[src/rtl/sat_counter.sv]
// Saturating up-counter.
//   clk   : rising-edge clock
//   reset : synchronous active-high reset, clears q
//   clr   : synchronous clear, clears q
//   inc   : increment request; ignored once q is all-ones
//   q     : count value
module sat_counter #(
   parameter int unsigned CNT_W = 8
) (
   input  logic             clk,
   input  logic             reset,
   input  logic             clr,
   input  logic             inc,
   output logic [CNT_W-1:0] q
);

   always_ff @(posedge clk) begin
      if (reset || clr) begin
         q <= '0;
      end else if (inc && (q != '1)) begin
         q <= q + CNT_W'(1);
      end
   end

endmodule

[config.mk]
export PLATFORM = asap7
export DESIGN_NAME = sat_counter
export DESIGN_NICKNAME = d
export VERILOG_FILES = /design/src/rtl/sat_counter.sv
export SDC_FILE = /design/constraint.sdc
export NUM_CORES = 1
export LEC_CHECK = 0
export BUFFER_PORTS_ARGS = -buffer_cell BUFx2_ASAP7_75t_R
export CAP_MARGIN = 10
export CORE_AREA = 1.2 1.2 5.3 5.5
export CORNER = WC
export DETAILED_ROUTE_END_ITERATION = 16
export DIE_AREA = 0 0 6.5 6.7
export MAX_ROUTING_LAYER = M5
export SLEW_MARGIN = 5
export SYNTH_ARGS = -nofsm -noshare
export SYNTH_HDL_FRONTEND = slang
export SYNTH_SLANG_ARGS = --single-unit
[constraint.sdc]
# times in ps, capacitances in fF
create_clock -name clk -period 919 [get_ports clk]
set_input_delay 0 -clock clk [delete_from_list [all_inputs] [get_ports clk]]
set_output_delay 0 -clock clk [all_outputs]
set_load 10 [all_outputs]
* After elaboration in Yosys (flattened, before gate mapping)
Index checks and enable logic that the tools add are counted.
Storage, ports and cells: bits in registers 8, output and inout bits 8, input port bits 4, word-level logic and storage cells 5
Cells by class: $add $sub $neg 1, eq/ne operators 1, reductions and logical operators 2
Operators with widths (number):
- adder 8 x 1 -> 8 bit (second input constant) | 1
- inequality test 8 bit (second input constant) | 1
- logical AND 1 bit | 1
- logical OR 1 bit | 1

* Logic depth before layout (Yosys ltp)
Gate-level depths: netlist (run 1).
word-level depth 2, gate-level depth with buffers 5, gate-level depth less buffers 4

* Worst setup path after synthesis (run 1)
Ideal clock, no wire load.
path kind register to register, start reg q[2], end reg q[6], period minus slack after synthesis 385.5 ps, arrival 377.6 ps, buffers on the path 1, cell stages (with the launch flop) 6, library setup time 7.9 ps, path slack 533.5 ps, data required time 911.1 ps, path through DFFHQNx1 -> OR3x1 -> OR4x1 -> OR3x1 -> OA211x2 -> BUFx6f
Between the ends: longest elaborated chain between the ends 2, elaborated cells on any way between the ends 3, classes of those cells 1 x add/sub; 1 x eq/ne; 1 x reduce/logical
RTL lines:
- from (decl) | RTL line 14 | output logic [CNT_W-1:0] q
- from (signal assigned) | RTL line 21 | q <= q + CNT_W'(1);
- branches (longest 2 deep; another with adder 8 x 1 -> 8 bit)
Parallel ways; which one is timed is not known. A chain may end at the register's enable or synchronous reset.

* Final worst setup path (run 1)
start reg q[2], end reg q[7]
The elaborated chain is that of the path after synthesis.

==> results.toml, run 1 <==
[global_route]
grt_pass1_wl_um = 165
grt_start_max_net_pins = 9
grt-ovfl-total = 0
grt_pass1_vias = 422
grt_util_all_layers_pct = 4.21

[synth]
synth_area_leaders = "DFFHQNx1, OAI21x1, OR3x1"
yosysSeqAreaShare_pct = 41.5
netlist_instances = 45
post-synth-top-count-cell = "INVx1"
async_flop_share_pct = 0
synth_commonest_cells = "INVx1, DFFHQNx1, OR3x1, OAI21x1"
synth-main-ff-cell = "DFFHQNx1"
syn_nets = 49
synth_largest_area_cell = "DFFHQNx1"
synth.top_cell.area_share_pct = 41.5
synth_area_um2 = 5.63
ys_warn_count = 1
synth_area_per_cell_um2 = 0.125
synth_cell_types = 15
synth-seq-cells = 8

[final_layout]
syn_to_final_growth_pct = 35.0
layout-drive-gt1-share_pct = 37.7
largest_reg_flops = 8
final_cell_area_um2 = 7.60
seqCellArea_um2 = 2.33
multi_input_area_um2 = 2.61
fillers = 90
reg_top3 = "q x8"
antenna_cells = 0
regMostFlops = "q"
fin_nets = 67
fin_cells = 91

[worst_setup_path]
worstPathArrival_ps = 425
cp.required_ps = 956
path_cells = "OR3x1 -> OR4x1 -> OR3x1 -> AOI211x1 -> BUFx2"
cp_max_fo = 6
start_kind = "register"
end_kind = "register"
slowest_stage = "DFFHQNx1"
slowest_delay_ps = 109
crit_type = "reg -> reg"
cpMostUsedCell = "OR3x1"

[clock_network]
clk_latency_ps = 54
clock-sinks = 8
cts_root_buf = "BUFx2"
cts.htree.levels = 1
postCtsSetupBuffers = 0
clk_pin_slew_ps = 23
numCtsBuffers = 3
cts_tree = "built"
clockBufferDepth = 2

[floorplan]
start_util_pct = 34.3
die_x_um = 6.50
fp.dieH_um = 6.70
core_area_um2 = 16.4
std_cell_rows = 15
die_area_um2 = 43.6
io_pins = 12

[placed_design]
gp_congestion = 0.467
dpl.hpwl_um = 76.9
dp_slack_ps = 550
placed_cell_area_um2 = 7.01
port_buffers = 11
dp.cells = 83

[sta]
drv_slew = 0
grt_setup_unrepaired = "no"
fmax_mhz = 2580
fin_ws_ps = 531
fin_worst_skew_ps = 3.01
worst_pin_slew_ps = 101
hold_viol_final = 0
setup_tns_ps = 0
period_needed_ps = 388
slew_headroom_pct = 68.4
fin_crit_sh_pct = 42.2
setup_viol = 0

[power]
cellPowerDensity_nw_per_um2 = 1940
worst_ir_drop_vdd_uv = 501
power.leakage_nw = 93.7
power_mw = 0.0147

[status]
status = "finished, final reports clean"

[flow_run]
drv_cap = 0

[route]
totalWireLength_um = 101
first_pass_iters = 2
wire_per_inst_um = 1.11
ant_nets = 0
num_vias = 420
drc = 0
drtIter0Drc = 7
via_per_inst = 4.62

[hold_path]
hp-class = "in -> reg"
critical path: cells and delay by family (launching register included):
family          cells  cell delay, ps
compound gates      1              23
simple gates        3             206
buf+inv             1              32
flops               1             109
timing repair:
action / CTS / global route
hold endpoints to repair: 2 / 0
hold buffers: 5 / 0
resized for setup: 0 / 0
metal layers:
layer	wire [µm]	share of wire, %	up-vias	GRT usage, %
M7	0	0	-	-
M5	6	5.9	0	1.13
M2	39	39	205	6.14
M1	-	-	186	-
M6	0	0	0	-
M3	43	43	21	5.26
M4	11	11	8	3.59
power breakdown:
part | total, mW | internal [mW] | switching (mW)
sequential | 0.00832 | 0.00822 | 0.0000829
combinational | 0.00129 | 0.000525 | 0.000690
clock | 0.00512 | 0.00259 | 0.00253
logic make-up after synthesis:
logic type / Yosys count / share of synthesized area, %
AO/OA/AOI/OAI: 11 / 23.3
AND/OR/NAND/NOR: 14 / 23.1
flip-flops: 8 / 41.5
buffers and inverters: 12 / 12.2
path summary, 6_finish.rpt:
check	from	endpoint	slack (ps)	depth (start not counted)
setup / recovery	q[2]	q[7]	531	5
hold / removal	clr	q[7]	10	4
setup reg to reg	q[2]	q[7]	531	5
hold reg to reg	q[4]	q[4]	84	1
cell type report:
cell class / instances / area share, %
Clock buffer: 3 / 2.88
Inverter: 9 / 5.18
Multi-Input combinational cell: 25 / 34.4
Sequential cell: 8 / 30.7
Tap cell: 30 / 11.5
Timing Repair Buffer: 16 / 15.4
per-stage QoR:
stage	util, %	hold WS [ps]
final	46.3	10.5
after global routing	46.3	9.48
after CTS	46.3	8.34
after detailed placement	42.8	22.8
after global placement	42.8	22.3
after floorplan	-	-7.00
placed cells by master, fill, tap and decap left out:
cell type   n
AO21x1      1
BUFx2      19
OR4x2       1
OA211x2     3
NOR2x1      2
AOI211x1    1
OR5x1       1
INVx1       9
AND3x1      3
DFFHQNx1    8
OAI21x1     5
AOI21x1     1
OR3x1       6
OR4x1       1
(Power assumes the default switching activity.)
==> inputs of run 2 (changes only) <==
==> constraint.sdc (replaced) <==
# times in ps, capacitances in fF
create_clock -name clk -period 400 [get_ports clk]
set_input_delay 0 -clock clk [delete_from_list [all_inputs] [get_ports clk]]
set_output_delay 0 -clock clk [all_outputs]
set_load 10 [all_outputs]
==> results.toml, run 2 (same netlist as run 1, synthesis figures left out) <==
[worst_setup_path]
path_cells = "OR3x1 -> OR4x1 -> OR3x1 -> AOI211x1 -> BUFx2"
slowest_delay_ps = 99
cp.required_ps = 438
worstPathArrival_ps = 411
cp_max_fo = 5
crit_type = "reg -> reg"
cpMostUsedCell = "OR3x1"
end_kind = "register"
slowest_stage = "DFFHQNx1"
start_kind = "register"

[sta]
worst_pin_slew_ps = 98.6
period_needed_ps = 373
grt_setup_unrepaired = "no"
fin_crit_sh_pct = 93.2
fin_worst_skew_ps = 2.75
fmax_mhz = 2680
drv_slew = 0
hold_viol_final = 0
setup_viol = 0
slew_headroom_pct = 69.2
fin_ws_ps = 27.0
setup_tns_ps = 0

[route]
totalWireLength_um = 99
drtIter0Drc = 1
wire_per_inst_um = 1.05
ant_nets = 0
drc = 0
via_per_inst = 4.62
first_pass_iters = 2
num_vias = 434

[floorplan]
io_pins = 12
die_x_um = 6.50
fp.dieH_um = 6.70
start_util_pct = 34.3
core_area_um2 = 16.4
die_area_um2 = 43.6
std_cell_rows = 15

[placed_design]
dp.cells = 86
dp_slack_ps = 45.3
port_buffers = 11
dpl.hpwl_um = 79.2
gp_congestion = 0.462

[global_route]
grt_util_all_layers_pct = 4.46
grt-ovfl-total = 0
grt_start_max_net_pins = 9
grt_pass1_wl_um = 176
grt_pass1_vias = 435

[final_layout]
final_common_cell = "BUFx2"
layout-drive-gt1-share_pct = 40.6
regMostFlops = "q"
seqCellArea_um2 = 2.33
fin_cells = 94
reg_top3 = "q x8"
multi_input_area_um2 = 2.61
fillers = 94
fin_util_pct = 47.6
syn_to_final_growth_pct = 38.9
antenna_cells = 0
largest_reg_flops = 8
fin_nets = 70
layout_common_cells = "BUFx2, INVx1, DFFHQNx1, OR3x1, OAI21x1"

[clock_network]
clk_latency_ps = 55
cts.htree.levels = 1
clockBufferDepth = 2
numCtsBuffers = 3
cts_root_buf = "BUFx2"
clock-sinks = 8
cts_tree = "built"
clk_pin_slew_ps = 24
postCtsSetupBuffers = 0

[hold_path]
hp-class = "in -> reg"

[power]
power_mw = 0.0343
worst_ir_drop_vdd_uv = 1230
power.leakage_nw = 98.0
cellPowerDensity_nw_per_um2 = 4380

[flow_run]
drv_cap = 0

[status]
status = "finished, final reports clean"
-- run 2: cell types whose count changed in the layout (fill, tap and decap cells not counted) --
cell	before	now
BUFx2	19	22
-- run 2: where the power goes --
part	internal, mW	total [mW]	leakage (nW)	switching [mW]
clock	0.00596	0.0122	2.83	0.00624
sequential	0.0189	0.0190	20.2	0.0000992
combinational	0.00130	0.00307	74.9	0.00170
-- run 2: layout make-up --
type,instances,share of cell area [%]
clock buffer,3,2.80
inverter,9,5.04
multi-input combinational,25,33.4
sequential,8,29.9
tap,30,11.2
timing repair buffer,19,17.7
-- run 2: worst paths after layout --
| path | startpoint | end | slack (ps) | cells after the start |
|---|---|---|---|---|
| worst max register to register | q[3] | q[7] | 27 | 5 |
| worst min register to register | q[4] | q[4] | 84 | 1 |
| worst max-delay path | q[3] | q[7] | 27 | 5 |
| worst min-delay path | clr | q[7] | 8 | 4 |
-- run 2: what timing repair did --
| item | CTS | global route |
|---|---|---|
| hold buffers | 5 | 0 |
| endpoints found under the setup margin | 0 | 0 |
| resized for setup | 0 | 0 |
| endpoints found under the hold margin | 2 | 0 |
-- run 2: worst max-delay path, delay by kind of cell (launching register included) --
family,cells,cell delay [ps]
simple gates,3,202
buf+inv,1,31
flops,1,99
compound gates,1,23
-- run 2: layer usage --
metal  global-route usage, %  part of all wire [%]  routed length, µm
M6                         -                     0                  0
M4                      1.75                   5.1                  5
M5                      3.09                   8.1                  8
M3                      4.95                    38                 38
M2                      7.41                    46                 46
M7                         -                     0                  0
-- run 2: stage by stage --
| stage | hold slack, ps | area [µm²] |
|---|---|---|
| after floorplan | -7.00 | 5.63 |
| after CTS | 8.17 | 7.81 |
| after global placement | 22.4 | 7.23 |
| after detailed placement | 22.8 | 7.23 |
| final | 8.46 | 7.81 |
| after global routing | 7.79 | 7.81 |
==> inputs of run 3 (changes only) <==
--- a/config.mk
+++ b/config.mk
@@ -5,6 +5,7 @@
 export SDC_FILE = /design/constraint.sdc
 export NUM_CORES = 1
 export LEC_CHECK = 0
+export ABC_AREA = 1
 export BUFFER_PORTS_ARGS = -buffer_cell BUFx2_ASAP7_75t_R
 export CAP_MARGIN = 10
 export CORE_AREA = 1.2 1.2 5.3 5.5
@@ -12,6 +13,7 @@
 export DETAILED_ROUTE_END_ITERATION = 16
 export DIE_AREA = 0 0 6.5 6.7
 export MAX_ROUTING_LAYER = M5
+export PLACE_DENSITY = 0.69
 export SLEW_MARGIN = 5
 export SYNTH_ARGS = -nofsm -noshare
 export SYNTH_HDL_FRONTEND = slang
==> results.toml, run 3 <==
[status]
status = "finished, final reports clean"

[synth]
synth_comb_area_leader = "simple AND/OR/NAND/NOR gates"
ys_warn_count = 1
synth_commonest_cells = "INVx1, DFFHQNx1, NOR2x1, NAND2x1, AOI21x1"
synth_compound_area_share_pct = 20.5
async_flop_share_pct = 0
yosysSeqAreaShare_pct = 31.3
netlist_instances = 61
synth-seq-cells = 8
synth_xor_area_share_pct = 4.49
yosys.area_share.simple_pct = 35.2
synth-main-ff-cell = "DFFHQNx1"
synth_area_per_cell_um2 = 0.122
yosys.area_share.adder_pct = 0
synth_area_leaders = "DFFHQNx1, NOR2x1, NAND2x1"
synth_cell_types = 20
post-synth-top-count-cell = "INVx1"
synth_largest_area_cell = "DFFHQNx1"
synth_area_um2 = 7.47
syn_nets = 65
synth.top_cell.area_share_pct = 31.3

[final_layout]
reg_top3 = "q x8"
syn_to_final_growth_pct = 24.4
final_cell_area_um2 = 9.29
multi_input_area_um2 = 4.49
fillers = 101
regMostFlops = "q"
seqCellArea_um2 = 2.33
final_common_cell = "BUFx2"
fin_nets = 80
layout-drive-gt1-share_pct = 36.5
layout_common_cells = "BUFx2, INVx1, NOR2x1, DFFHQNx1, NAND2x1"
largest_reg_flops = 8
antenna_cells = 0

[power]
power_mw = 0.0348
power.leakage_nw = 104
p_seq_share_pct = 54.9
power_switching_mw = 0.00860
pwr-share-comb_pct = 10.6
p_int_mw = 0.0260
cellPowerDensity_nw_per_um2 = 3740
p_sw_share_pct = 24.8
worst_ir_drop_vdd_uv = 1140
clkPwrFrac_pct = 34.6

[global_route]
grt_pass1_wl_um = 193
grt_pass1_vias = 484
grt_util_all_layers_pct = 4.88
grt_start_max_net_pins = 7
grt-ovfl-total = 0

[worst_setup_path]
slowest_stage = "DFFHQNx1"
end_kind = "register"
path_cells = "NOR2x2 -> NAND2x2 -> OAI21x1 -> INVx2 -> OAI21x1 -> AOI21x1"
start_kind = "register"
cpMostUsedCell = "OAI21x1"
crit_type = "reg -> reg"
cp_max_fo = 4
cp.required_ps = 433
slowest_delay_ps = 109
worstPathArrival_ps = 343
r2r-start = "q[4]"
startpoint = "q[4]"
reg2reg_depth = 6

[floorplan]
die_x_um = 6.50
start_util_pct = 45.5
std_cell_rows = 15
core_area_um2 = 16.4
fp.dieH_um = 6.70
io_pins = 12
die_area_um2 = 43.6

[clock_network]
clockBufferDepth = 2
cts.htree.levels = 1
cts_tree = "built"
clk_pin_slew_ps = 23
clock-sinks = 8
cts_root_buf = "BUFx2"
numCtsBuffers = 3
cts-resized-gates = 0
clk_latency_ps = 55

[route]
first_pass_iters = 2
ant_nets = 0
drtIter0Drc = 13
wl_m2_um = 53
via_per_inst = 4.64
drc = 0
dr_wl_m4_um = 5
totalWireLength_um = 112
m3_length_um = 44
num_vias = 483
wire_per_inst_um = 1.08

[placed_design]
gp_congestion = 0.537
placed_cell_area_um2 = 9.00
port_buffers = 11
dpl.hpwl_um = 95.7

[sta]
slew_headroom_pct = 72.9
hold_viol_final = 0
setup_viol = 0
grt_setup_unrepaired = "no"
drv_slew = 0
hold-worst-slack_ps = 0.418
setup_tns_ps = 0
fin_worst_skew_ps = 3.19
fmax_mhz = 3230
fin_crit_sh_pct = 77.5
period_needed_ps = 310
worst_pin_slew_ps = 86.6

[flow_run]
drv_cap = 0

[hold_path]
hold_path_depth = 4
hold_path_startpoint = "reset"
hp-class = "in -> reg"
==> run 3: cell type report <==
cell class | count | share of cell area [%]
multi-input cells | 40 | 48.4
flip-flops and latches | 8 | 25.1
repair buffers | 12 | 9.42
well taps | 30 | 9.42
inverters | 11 | 5.34
clock buffers | 3 | 2.35
==> run 3: worst max-delay path: cells and delay by family, from the launching register on <==
family	cells	cell delay [ps]
DFF	1	109
AOI/OAI and AO/OA	3	75
and+or+nand+nor	2	73
buffers and inverters	1	31
==> run 3: timing repair <==
| action | in CTS | in global routing |
|---|---|---|
| hold endpoints to repair | 1 | 0 |
| setup buffers | 0 | 0 |
| hold buffers | 1 | 0 |
==> run 3: path summary, 6_finish.rpt <==
check / slack [ps] / to
worst max register to register: 90 / q[5]
worst min register to register: 120 / q[6]
worst max-delay path: 90 / q[5]
worst min-delay path: 0.4 / q[6]
==> run 3: cell families (layout without fill, tap and decap cells) <==
kind of cell | Yosys count | count (layout)
compound gates | 13 | 13
xor+xnor | 2 | 2
simple gates | 25 | 25
buf+inv | 13 | 26
flops | 8 | 8
==> run 3: power groups by stage <==
stage / sequential, mW / clock [mW] / combinational (mW)
floorplan: 0.0197 / 0 / 0.00291
global placement: 0.0197 / 0 / 0.00357
detailed placement: 0.0197 / 0 / 0.00358
CTS: 0.0191 / 0.0122 / 0.00371
global route: 0.0191 / 0.0132 / 0.00387
finish: 0.0191 / 0.0120 / 0.00367
==> run 3: per-stage QoR <==
step / setup slack, ps / std cells / utilization, %
after CTS: 86.3 / 104 / 56.6
after floorplan: 79.4 / 61 / -
after global routing: 72.5 / 104 / 56.6
after detailed placement: 86.2 / 100 / 54.8
after global placement: 89.3 / 100 / 54.8
final: 90.1 / 104 / 56.6
==> run 3: metal layers <==
| metal | part of all wire [%] | vias to the layer above | track usage [%] |
|---|---|---|---|
| M1 | - | 213 | - |
| M2 | 47 | 239 | 8.46 |
| M3 | 39 | 19 | 5.56 |
| M4 | 4.5 | 12 | 2.04 |
| M5 | 8.0 | 0 | 2.67 |
| M6 | 0 | 0 | - |
| M7 | 0 | - | - |
